**src/rtl/flag_seq_pkg.sv**
```systemverilog
// Shared state encoding and default geometry/timing for the flag sequencer.
package flag_seq_pkg;

  typedef enum logic [2:0] {
    IDLE     = 3'd0,
    RISE     = 3'd1,
    WAVE     = 3'd2,
    CAPTURED = 3'd3,
    DONE     = 3'd4
  } flag_state_t;

  localparam logic [10:0] DEF_FLAG_X        = 11'd560;
  localparam logic [10:0] DEF_POLE_BOTTOM_Y = 11'd416;
  localparam logic [10:0] DEF_POLE_TOP_Y    = 11'd64;
  localparam int          DEF_RISE_STEP     = 4;
  localparam int          DEF_WAVE_PERIOD   = 8;
  localparam int          DEF_BLINK_HALF    = 8;
  localparam int          DEF_BLINK_COUNT   = 4;

  function automatic int max2(input int a, input int b);
    return (a > b) ? a : b;
  endfunction

endpackage

```
**src/rtl/flag_sequencer_tick_counter.sv**
```systemverilog
// Counts frame ticks up to a run-time terminal count and flags the wrapping tick.
module frame_tick_counter #(
  parameter int W = 4
) (
  input  logic         clk,
  input  logic         reset,
  input  logic         tick,
  input  logic         clear,
  input  logic [W-1:0] terminal,
  output logic [W-1:0] count,
  output logic         wrap
);

  localparam logic [W-1:0] ONE = W'(1);

  // The wrapping tick is reported raw; the owner decides whether it applies.
  assign wrap = tick && (count == (terminal - ONE));

  always_ff @(posedge clk) begin
    if (reset || clear) begin
      count <= '0;
    end else if (wrap) begin
      count <= '0;
    end else if (tick) begin
      count <= count + ONE;
    end
  end

endmodule

```
**src/rtl/flag_sequencer.sv**
```systemverilog
// Level-end flag animation: rise up the pole, wave, blink when captured, then signal done.
module flag_sequencer
  import flag_seq_pkg::*;
#(
  parameter logic [10:0] FLAG_X        = DEF_FLAG_X,
  parameter logic [10:0] POLE_BOTTOM_Y = DEF_POLE_BOTTOM_Y,
  parameter logic [10:0] POLE_TOP_Y    = DEF_POLE_TOP_Y,
  parameter int          RISE_STEP     = DEF_RISE_STEP,
  parameter int          WAVE_PERIOD   = DEF_WAVE_PERIOD,
  parameter int          BLINK_HALF    = DEF_BLINK_HALF,
  parameter int          BLINK_COUNT   = DEF_BLINK_COUNT
) (
  input  logic        clk,
  input  logic        reset,
  input  logic        startOfFrame,
  input  logic        levelStart,
  input  logic        playerHit,
  output logic [10:0] topLeftX,
  output logic [10:0] topLeftY,
  output logic        flagVisible,
  output logic        mirrorX,
  output logic        levelDone,
  output logic [2:0]  state
);

  localparam int CNT_W   = $clog2(max2(WAVE_PERIOD, BLINK_HALF)) + 1;
  localparam int BLINK_W = $clog2(2 * BLINK_COUNT) + 1;
  localparam logic [BLINK_W-1:0] BLINK_LAST = BLINK_W'(2 * BLINK_COUNT - 1);
  localparam logic [BLINK_W-1:0] BLINK_ONE  = BLINK_W'(1);

  flag_state_t        state_q, state_d;
  logic [10:0]        y_q, y_d;
  logic               vis_q, vis_d;
  logic               mirror_q, mirror_d;
  logic               done_q, done_d;
  logic [BLINK_W-1:0] blink_q, blink_d;

  logic [CNT_W-1:0]   terminal;
  logic [CNT_W-1:0]   tick_count;
  logic               tick_wrap;
  logic               tick_clear;
  logic signed [11:0] y_dec;

  // The counter only runs in WAVE/CAPTURED and restarts on every entry to them,
  // so a tick coinciding with an entry is never counted in the new state.
  assign tick_clear = levelStart
                   || ((state_q == WAVE) && playerHit)
                   || !((state_q == WAVE) || (state_q == CAPTURED));
  assign terminal   = (state_q == CAPTURED) ? CNT_W'(BLINK_HALF) : CNT_W'(WAVE_PERIOD);

  frame_tick_counter #(.W(CNT_W)) u_ticks (
    .clk      (clk),
    .reset    (reset),
    .tick     (startOfFrame),
    .clear    (tick_clear),
    .terminal (terminal),
    .count    (tick_count),
    .wrap     (tick_wrap)
  );

  assign y_dec = $signed({1'b0, y_q}) - $signed(12'(RISE_STEP));

  always_comb begin
    state_d  = state_q;
    y_d      = y_q;
    vis_d    = vis_q;
    mirror_d = mirror_q;
    done_d   = 1'b0;
    blink_d  = blink_q;
    if (levelStart) begin
      state_d  = RISE;
      y_d      = POLE_BOTTOM_Y;
      vis_d    = 1'b1;
      mirror_d = 1'b0;
      blink_d  = '0;
    end else begin
      case (state_q)
        RISE: begin
          if (startOfFrame) begin
            if (y_dec <= $signed({1'b0, POLE_TOP_Y})) begin
              y_d     = POLE_TOP_Y;
              state_d = WAVE;
            end else begin
              y_d = y_dec[10:0];
            end
          end
        end
        WAVE: begin
          if (playerHit) begin
            state_d = CAPTURED;
            vis_d   = 1'b1;
            blink_d = '0;
          end else if (tick_wrap) begin
            mirror_d = ~mirror_q;
          end
        end
        CAPTURED: begin
          // The final inversion would restore visibility; DONE hides the flag instead.
          if (tick_wrap) begin
            if (blink_q == BLINK_LAST) begin
              state_d = DONE;
              vis_d   = 1'b0;
              done_d  = 1'b1;
              blink_d = '0;
            end else begin
              vis_d   = ~vis_q;
              blink_d = blink_q + BLINK_ONE;
            end
          end
        end
        default: begin
        end
      endcase
    end
  end

  always_ff @(posedge clk) begin
    if (reset) begin
      state_q  <= IDLE;
      y_q      <= POLE_BOTTOM_Y;
      vis_q    <= 1'b0;
      mirror_q <= 1'b0;
      done_q   <= 1'b0;
      blink_q  <= '0;
    end else begin
      state_q  <= state_d;
      y_q      <= y_d;
      vis_q    <= vis_d;
      mirror_q <= mirror_d;
      done_q   <= done_d;
      blink_q  <= blink_d;
    end
  end

  assign topLeftX    = FLAG_X;
  assign topLeftY    = y_q;
  assign flagVisible = vis_q;
  assign mirrorX     = mirror_q;
  assign levelDone   = done_q;
  assign state       = state_q;

endmodule

```
**config.mk**
```make
export PLATFORM = asap7
export DESIGN_NAME = flag_sequencer
export DESIGN_NICKNAME = d
export VERILOG_FILES = /design/src/rtl/flag_seq_pkg.sv /design/src/rtl/flag_sequencer_tick_counter.sv /design/src/rtl/flag_sequencer.sv
export SDC_FILE = /design/constraint.sdc
export NUM_CORES = 1
export LEC_CHECK = 0
export BUFFER_PORTS_ARGS = -buffer_cell BUFx2_ASAP7_75t_R
export CORE_MARGIN = 1
export CORE_UTILIZATION = 45
export CORNER = BC
export DETAILED_ROUTE_END_ITERATION = 10
export HOLD_SLACK_MARGIN = 12.0
export MAX_ROUTING_LAYER = M5
export PLACE_DENSITY = 0.75
export SETUP_SLACK_MARGIN = 30.0
export SYNTH_ARGS = -nofsm -noshare
export SYNTH_HDL_FRONTEND = slang
export SYNTH_SLANG_ARGS = --single-unit
```
**constraint.sdc**
```tcl
# times in ps, capacitances in fF
create_clock -name clk -period 515 [get_ports clk]
set_input_delay 77.25 -clock clk [delete_from_list [all_inputs] [get_ports clk]]
set_output_delay 77.25 -clock clk [all_outputs]
set_load 2 [all_outputs]
```
==> results of run 1 <==
[per-stage QoR]
stage / worst slack (ps) / total power [mW] / util, % / instance area, sq um / hold slack, ps
after global routing: 301 / 0.144 / 53.8 / 21.7 / 39.8
after CTS: 305 / 0.141 / 53.8 / 21.7 / 38.1
after floorplan: 304 / 0.0985 / - / 19.8 / 35.4
after detailed placement: 287 / 0.100 / 52.7 / 21.2 / 36.7
after global placement: 289 / 0.100 / 52.7 / 21.2 / 36.3
final: 305 / 0.140 / 53.8 / 21.7 / 37.9
[worst register-to-register path, delay by kind of cell (launching register included)]
kind	cells	stage delay [ps]
AOI/OAI and AO/OA	1	17
xor gates and xnor gates	1	24
and+or+nand+nor	3	85
DFF	1	54
[power by group]
| part | internal (mW) | switching, mW | total [mW] |
|---|---|---|---|
| registers | 0.0695 | 0.00273 | 0.0723 |
| logic | 0.0116 | 0.0140 | 0.0256 |
| clock network | 0.0212 | 0.0212 | 0.0423 |
| total | 0.102 | 0.0379 | 0.140 |
[how the worst max path moves through the flow]
stage	end	cells after the start	slack, ps	from
3_3_place_gp	mirrorX	6	289	startOfFrame
6_report	state[1]	2	305	state[1]
4_1_cts	state[1]	2	305	state[1]
3_5_place_dp	mirrorX	6	287	startOfFrame
2_1_floorplan	mirrorX	6	304	startOfFrame
5_1_grt	state[1]	2	301	state[1]
[synthesized netlist by cell type (all sizes together)]
library cell | count | area [sq um]
INV | 24 | 1.12
DFFHQN | 23 | 6.71
BUF | 17 | 1.36
AND3 | 13 | 1.15
OA21 | 11 | 1.12
AND2 | 10 | 0.933
NAND2 | 7 | 0.612
OR3 | 7 | 0.612
NOR2 | 6 | 0.525
XNOR2 | 6 | 0.977
AO32 | 4 | 0.467
AOI21 | 4 | 0.467
OR2 | 4 | 0.350
AO221 | 3 | 0.437
OR5 | 3 | 0.350
AND4 | 2 | 0.219
AND5 | 2 | 0.233
AO21 | 2 | 0.175
AOI211 | 2 | 0.350
AOI221 | 2 | 0.408
OAI21 | 2 | 0.233
OA211 | 1 | 0.117
OA31 | 1 | 0.219
OR4 | 1 | 0.117
TIEHI | 1 | 0.0437
TIELO | 1 | 0.0437
[area by class of cell]
class | instances | area [sq um] | area share [%]
Inverter | 24 | 1.12 | 5.19
Tap cell | 46 | 1.34 | 6.20
Multi-Input combinational cell | 93 | 10.1 | 46.5
Timing Repair Buffer | 19 | 1.39 | 6.40
Sequential cell | 23 | 6.71 | 31.0
Clock buffer | 4 | 0.452 | 2.09
Tie cell | 13 | 0.569 | 2.63
[sequential cells by signal (all words and copies together), names as in the netlist]
register       cells
topLeftY           9
blink_q            4
u_ticks.count      4
state              3
flagVisible        1
levelDone          1
mirrorX            1
[cells by family (layout without fill, tap and decap cells)]
logic type / Yosys count / count (layout) / synth area share (%)
buffers and inverters: 41 / 47 / 12.8
and+or+nand+nor: 55 / 55 / 26.4
xor gates and xnor gates: 6 / 6 / 5.05
AOI/OAI and AO/OA: 32 / 32 / 20.6
DFF: 23 / 23 / 34.7
other: 2 / 13 / 0.452
[per-layer routing]
| metal | up-vias | routed length (um) |
|---|---|---|
| M1 | 548 | - |
| M5 | 0 | 18 |
| M2 | 697 | 133 |
| M6 | 0 | 0 |
| M3 | 90 | 155 |
| M7 | - | 0 |
| M4 | 24 | 24 |
==> results_dict.tcl, run 1 <==
set metrics [dict create \
    cp_cell_sequence "INVx1 -> BUFx2" \
    critical_path.slowest_cell "DFFHQNx1" \
    antenna_cells 0 \
    initialDrtViolationCount 48 \
    cts_resized 0 \
    fin_skew_ps 2.55 \
    min-delay-start "topLeftY[10]" \
    finalCritPeriodShare_pct 40.7 \
    layout_commonest_cell "DFFHQNx1" \
    insertion_delay_ps 36 \
    maxCapViolCount 0 \
    crit_family "flip-flops" \
    hold_path_class "reg2reg" \
    yosys_warnings 1 \
    r2r_slack_ps 329 \
    p_leak_nw 12.8 \
    r2r_end "topLeftY[9]" \
    grt_use_m2_pct 12.1 \
    r2r-start "topLeftY[6]" \
    period_needed_ps 210 \
    setup_violations 0 \
    htreeDepth 1 \
    dp_hpwl_um 264 \
    crit_arrival_ps 133 \
    final_nets 182 \
    grt_pass1_wl_um 542 \
    drtPass1Iterations 4 \
    holdPathEnd "topLeftY[10]" \
    grt-busiest-layer "M2" \
    worstSetupStartpointType "flop" \
    drv_slew 0 \
    ys_types 34 \
    r2r_cells 5 \
    fin_cells 222 \
    dpl.cell_count 218 \
    via_per_inst 6.12 \
    postRouteAntennaNets 0 \
    grt_max_degree 14 \
    endpoint_kind "output pin" \
    cts_root_buf "BUFx2" \
    postSynthAreaPerCell_sq_um 0.122 \
    grt.total_usage_pct 7.07 \
    drive_gt1_share_pct 34.7 \
    io_buffers 19 \
    drt-total-wl_um 331 \
    worstMarginPinSlew_ps 66.1 \
    clk_pin_slew_ps 29 \
    worst_ep_required_time_ps 438 \
    p_per_area_nw_per_um2 6480 \
    gp_congestion 0.543 \
    dieArea_sq_um 73.2 \
    cts_buffers 3 \
    slew_headroom_pct 79.3 \
    hold_viol_final 0 \
    initial_utilization_pct 48.1 \
    clkSinkCount 23 \
    worst-path-buf-inv 2 \
    rsz0062_at_grt "false" \
    io-pin-count 33 \
    use_m3_pct 10.6 \
    postCtsHoldBufs 0 \
    detail_route.wl_per_cell_um 1.49 \
    cts_tree "done" \
    nFillCells 230 \
    ys_seq_elements 23 \
    clockBufferDepth 2 \
    post-route-drc-count 0 \
    worstPathMaxFanout 8 \
    ys_seq_area_share_pct 34.7 \
    die_width_um 8.56 \
    hold_depth 1 \
    rows 23 \
    synthToLayoutAreaGrowth_pct 11.9 \
    core-area_sq_um 40.2 \
    fin_setup_tns_ps 0 \
    use_m4_pct 1.21 \
    path_class "reg2out" \
    max_stage_delay_ps 58 \
    die_height_um 8.56 \
    vias 1359 \
    vdd_ir_drop_max_v 0.00192 \
    synth_area_sq_um 19.3 \
    postSynthCellCount 159 \
    postCtsSetupBuffers 0 \
    overflow 0 \
    layout_common_cells "23 x DFFHQNx1, 22 x BUFx2, 21 x INVx1" \
    status "completed" \
    max_freq_mhz 4770 \
    grt_pass1_vias 1278 \
]
Power figures use the tool's default switching activity.
==> run 2: changes to the inputs <==
==> constraint.sdc (replaced) <==
# times in ps, capacitances in fF
create_clock -name clk -period 210 [get_ports clk]
set_input_delay 31.5 -clock clk [delete_from_list [all_inputs] [get_ports clk]]
set_output_delay 31.5 -clock clk [all_outputs]
set_load 2 [all_outputs]
==> results_dict.tcl, run 2 (synthesis gave the netlist of run 1 again) <==
set metrics [dict create \
    status "completed" \
    worstSetupStartpointType "flop" \
    clockBufferDepth 2 \
    worst_ep_required_time_ps 239 \
    drt-total-wl_um 352 \
    dpl.cell_count 219 \
    regArea_sq_um 6.75 \
    layout_commonest_cell "BUFx2" \
    vdd_ir_drop_max_v 0.00585 \
    crit_family "simple AND/OR/NAND/NOR gates" \
    place_area_sq_um 21.5 \
    r2r-start "topLeftY[2]" \
    initialDrtViolationCount 38 \
    drtPass1Iterations 2 \
    dp_hpwl_um 280 \
    die_width_um 8.56 \
    cts_root_buf "BUFx2" \
    post-route-drc-count 0 \
    critical_path.slowest_cell "DFFHQNx1" \
    multi_input_area_sq_um 10.2 \
    grt_pass1_wl_um 593 \
    final_cell_area_sq_um 22.2 \
    grt_max_degree 14 \
    clkSinkCount 23 \
    period_needed_ps 176 \
    drive_gt1_share_pct 38.3 \
    slew_headroom_pct 77.7 \
    cts_tree "done" \
    insertion_delay_ps 36 \
    drv_slew 0 \
    synthToLayoutAreaGrowth_pct 14.8 \
    core-area_sq_um 40.2 \
    layout_common_cells "23 x BUFx2, 21 x INVx1, 20 x DFFHQNx1" \
    fin_cells 226 \
    antenna_cells 0 \
    use_m3_pct 11.5 \
    final_nets 186 \
    io-pin-count 33 \
    setup_violations 0 \
    postRouteAntennaNets 0 \
    worstPathMaxFanout 5 \
    io_buffers 19 \
    worst-path-buf-inv 0 \
    fin_util_pct 55.2 \
    layout_setup_ws_ps 33.7 \
    grt.total_usage_pct 7.91 \
    path_class "reg2reg" \
    htreeDepth 1 \
    grt_pass1_vias 1315 \
    clk_pin_slew_ps 30 \
    r2r_end "topLeftY[9]" \
    max_stage_delay_ps 54 \
    maxCapViolCount 0 \
    hold_path_class "in2reg" \
    use_m4_pct 1.53 \
    p_per_area_nw_per_um2 15800 \
    rows 23 \
    grt-busiest-layer "M2" \
    grt_use_m2_pct 13.6 \
    r2r_slack_ps 34 \
    dieArea_sq_um 73.2 \
    initial_utilization_pct 48.1 \
    max_freq_mhz 5670 \
    preCtsSetupSlack_ps 27.5 \
    r2r_cells 5 \
    finalCritPeriodShare_pct 84.0 \
    detail_route.wl_per_cell_um 1.56 \
    die_height_um 8.56 \
    rsz0062_at_grt "false" \
    worstMarginPinSlew_ps 71.5 \
    hold_viol_final 0 \
    fin_setup_tns_ps 0 \
    overflow 0 \
    gp_congestion 0.523 \
    largest_reg_flops 9 \
    cp_cell_sequence "AND5x2 -> AND3x1 -> XNOR2x2 -> AO32x1 -> AND2x2" \
    via_per_inst 6.12 \
    holdPathEnd "flagVisible" \
    hold_depth 3 \
    nFillCells 236 \
    min-delay-start "reset" \
    fin_skew_ps 3.20 \
    crit_arrival_ps 206 \
    vias 1382 \
    p_leak_nw 13.3 \
    endpoint_kind "flop" \
    cts_buffers 3 \
]
[run 2: cell count changes in the layout (fill, tap and decap cells not counted)]
| cell | previous run | this run |
|---|---|---|
| DFFHQNx2 | 0 | 3 |
| DFFHQNx1 | 23 | 20 |
| AND5x1 | 2 | 1 |
| BUFx2 | 22 | 23 |
| AND5x2 | 0 | 1 |
| BUFx3 | 0 | 3 |
[run 2: worst reg2reg max path, stage by stage (launching register included)]
cell and delay, ps:
DFFHQNx1 54, AND5x2 34, AND3x1 26, XNOR2x2 24, AO32x1 17, AND2x2 15
[run 2: metrics by stage]
step / power [mW] / hold slack [ps]
global placement: 0.247 / 36.6
finish: 0.350 / 13.9
detailed placement: 0.248 / 36.7
global route: 0.359 / 12.8
CTS: 0.349 / 12.9
floorplan: 0.242 / 35.4
[run 2: what timing repair did]
item	4_1_cts	5_1_grt
setup endpoints to repair	2	4
endpoints found under the hold margin	1	0
resized for setup	2	1
setup buffers	0	2
hold buffers	1	0
[run 2: final cells by class]
cell class                      count  share of cell area [%]
Multi-Input combinational cell     93                    46.2
Clock buffer                        4                    2.04
Tie cell                           13                    2.56
Sequential cell                    23                    30.4
Inverter                           24                    5.06
Timing Repair Buffer               23                    7.75
Tap cell                           46                    6.04
[run 2: worst max path at each step]
stage | start | to | slack, ps | depth (start not counted)
floorplan | topLeftY[6] | topLeftY[9] | 34 | 5
global placement | startOfFrame | mirrorX | 30 | 6
CTS | topLeftY[5] | topLeftY[9] | 31 | 5
finish | topLeftY[2] | topLeftY[9] | 34 | 5
global route | topLeftY[2] | topLeftY[9] | 31 | 5
detailed placement | startOfFrame | mirrorX | 28 | 6
[run 2: where the power goes]
part	internal [mW]	switching, mW
Clock	0.0519	0.0527
Combinational	0.0315	0.0378
Sequential	0.171	0.00496
[run 2: layer usage]
metal | routed length, um | vias to the layer above
M1 | - | 557
M2 | 141 | 726
M3 | 169 | 74
M4 | 19 | 25
M5 | 22 | 0
M6 | 0 | 0
M7 | 0 | -
==> run 3: changes to the inputs <==
==> constraint.sdc (replaced) <==
# times in ps, capacitances in fF
create_clock -name clk -period 180 [get_ports clk]
set_input_delay 27 -clock clk [delete_from_list [all_inputs] [get_ports clk]]
set_output_delay 27 -clock clk [all_outputs]
set_load 2 [all_outputs]
==> results_dict.tcl, run 3 (synthesis gave the netlist of run 1 again) <==
set metrics [dict create \
    status "completed" \
    layout_common_cells "40 x BUFx3, 19 x DFFHQNx1, 19 x BUFx2" \
    endpoint_kind "flop" \
    routed-wl-m3_um 199 \
    layout_setup_ws_ps 14.2 \
    cp_cell_sequence "AND5x2 -> NAND2x1 -> OA21x2 -> AND3x4 -> AO32x1" \
    dpl.cell_count 227 \
    worst-path-buf-inv 0 \
    max_stage_delay_ps 50 \
    grt_max_degree 14 \
    gp_congestion 0.512 \
    clk_pin_slew_ps 31 \
    drv_slew 0 \
    drt-total-wl_um 405 \
    io-pin-count 33 \
    hold_viol_final 0 \
    die_width_um 8.56 \
    preCtsSetupSlack_ps 5.59 \
    fin_skew_ps 3.48 \
    cts_root_buf "BUFx2" \
    maxCapViolCount 0 \
    vias 1596 \
    htreeDepth 1 \
    clockBufferDepth 2 \
    nFillCells 209 \
    dieArea_sq_um 73.2 \
    m4_length_um 27 \
    crit_family "simple AND/OR/NAND/NOR gates" \
    cts_buffers 3 \
    p_per_area_nw_per_um2 16400 \
    io_buffers 19 \
    max_freq_mhz 6030 \
    grt_pass1_wl_um 662 \
    fin_cells 262 \
    hold_path_class "in2reg" \
    p_leak_nw 19.0 \
    finalPower_uw 429 \
    final_cell_area_sq_um 26.2 \
    grt_pass1_vias 1496 \
    initialDrtViolationCount 35 \
    detail_route.wl_per_cell_um 1.55 \
    final_nets 222 \
    slew_headroom_pct 87.3 \
    crit_arrival_ps 196 \
    critical_path.slowest_cell "DFFHQNx2" \
    place_area_sq_um 22.4 \
    layout_commonest_cell "BUFx3" \
    grt.total_usage_pct 8.87 \
    antenna_cells 0 \
    multi_input_area_sq_um 10.7 \
    worstPathMaxFanout 6 \
    rsz0062_at_grt "true" \
    overflow 0 \
    regArea_sq_um 6.77 \
    largest_reg_flops 9 \
    worstSetupStartpointType "flop" \
    dp_hpwl_um 292 \
    fin_setup_tns_ps 0 \
    finalCritPeriodShare_pct 92.1 \
    drive_gt1_share_pct 53.7 \
    postRouteAntennaNets 0 \
    period_needed_ps 166 \
    rows 23 \
    vdd_ir_drop_max_v 0.00590 \
    insertion_delay_ps 36 \
    via_per_inst 6.09 \
    worstMarginPinSlew_ps 40.6 \
    post-route-drc-count 0 \
    core-area_sq_um 40.2 \
    worst_ep_required_time_ps 211 \
    drtPass1Iterations 2 \
    cts_tree "done" \
    die_height_um 8.56 \
    setup_violations 0 \
    initial_utilization_pct 48.1 \
    path_class "reg2reg" \
    drt-m2-wl_um 158 \
    clkSinkCount 23 \
    synthToLayoutAreaGrowth_pct 35.2 \
]
==> run 3: cell types whose count changed in the layout (fill, tap and decap cells not counted), moves of 2 or more <==
cell and delta:
BUFx3 +37, INVx1 -6, INVx2 +5, BUFx2 -4
AND3x4 +3, BUFx6f +3, AND3x1 -2, NOR2x1 -2
NOR2x2 +2
==> run 3: path summary, 6_finish.rpt <==
| check | from | to | slack (ps) | cells after the start |
|---|---|---|---|---|
| min reg2reg | topLeftY[10] | topLeftY[10] | 39 | 1 |
| max reg2reg | topLeftY[6] | topLeftY[3] | 14 | 5 |
| min | startOfFrame | u_ticks.count[1] | 15 | 4 |
| max | topLeftY[6] | topLeftY[3] | 14 | 5 |
==> run 3: area by class of cell <==
type | count | share of cell area [%]
clock buffers | 4 | 1.73
inverters | 24 | 4.68
multi-input cells | 93 | 40.9
flip-flops and latches | 23 | 25.9
well taps | 46 | 5.13
tie cells | 13 | 2.17
repair buffers | 59 | 19.5
==> run 3: worst register-to-register path: cells and delay by family (launching register included) <==
kind,cells,stage delay (ps)
simple gates,3,66
flops,1,50
compound gates,2,44
==> run 3: power by group <==
group	total, mW	switching [mW]	internal, mW
Sequential	0.205	0.00515	0.200
Clock	0.122	0.0613	0.0605
Combinational	0.102	0.0504	0.0518
==> run 3: through the flow <==
stage                     util [%]  hold slack, ps
after floorplan                  -            32.6
after global placement        55.8            36.4
after detailed placement      55.8            37.1
after CTS                     61.8            14.8
after global routing          65.0            14.3
final                         65.0            15.1
==> run 3: metal layers <==
| layer | GRT usage, % | part of all wire (%) |
|---|---|---|
| M5 | 2.63 | 4.4 |
| M2 | 14.6 | 39 |
| M7 | - | 0 |
| M3 | 14.2 | 49 |
| M4 | 1.53 | 6.7 |
| M6 | - | 0 |
==> run 3: repair_timing <==
item / in CTS / in global routing
setup endpoints to repair: 19 / 24
pin swaps: 10 / 11
hold buffers: 2 / 0
endpoints found under the hold margin: 1 / 0
setup buffers: 17 / 12
resized for setup: 6 / 12
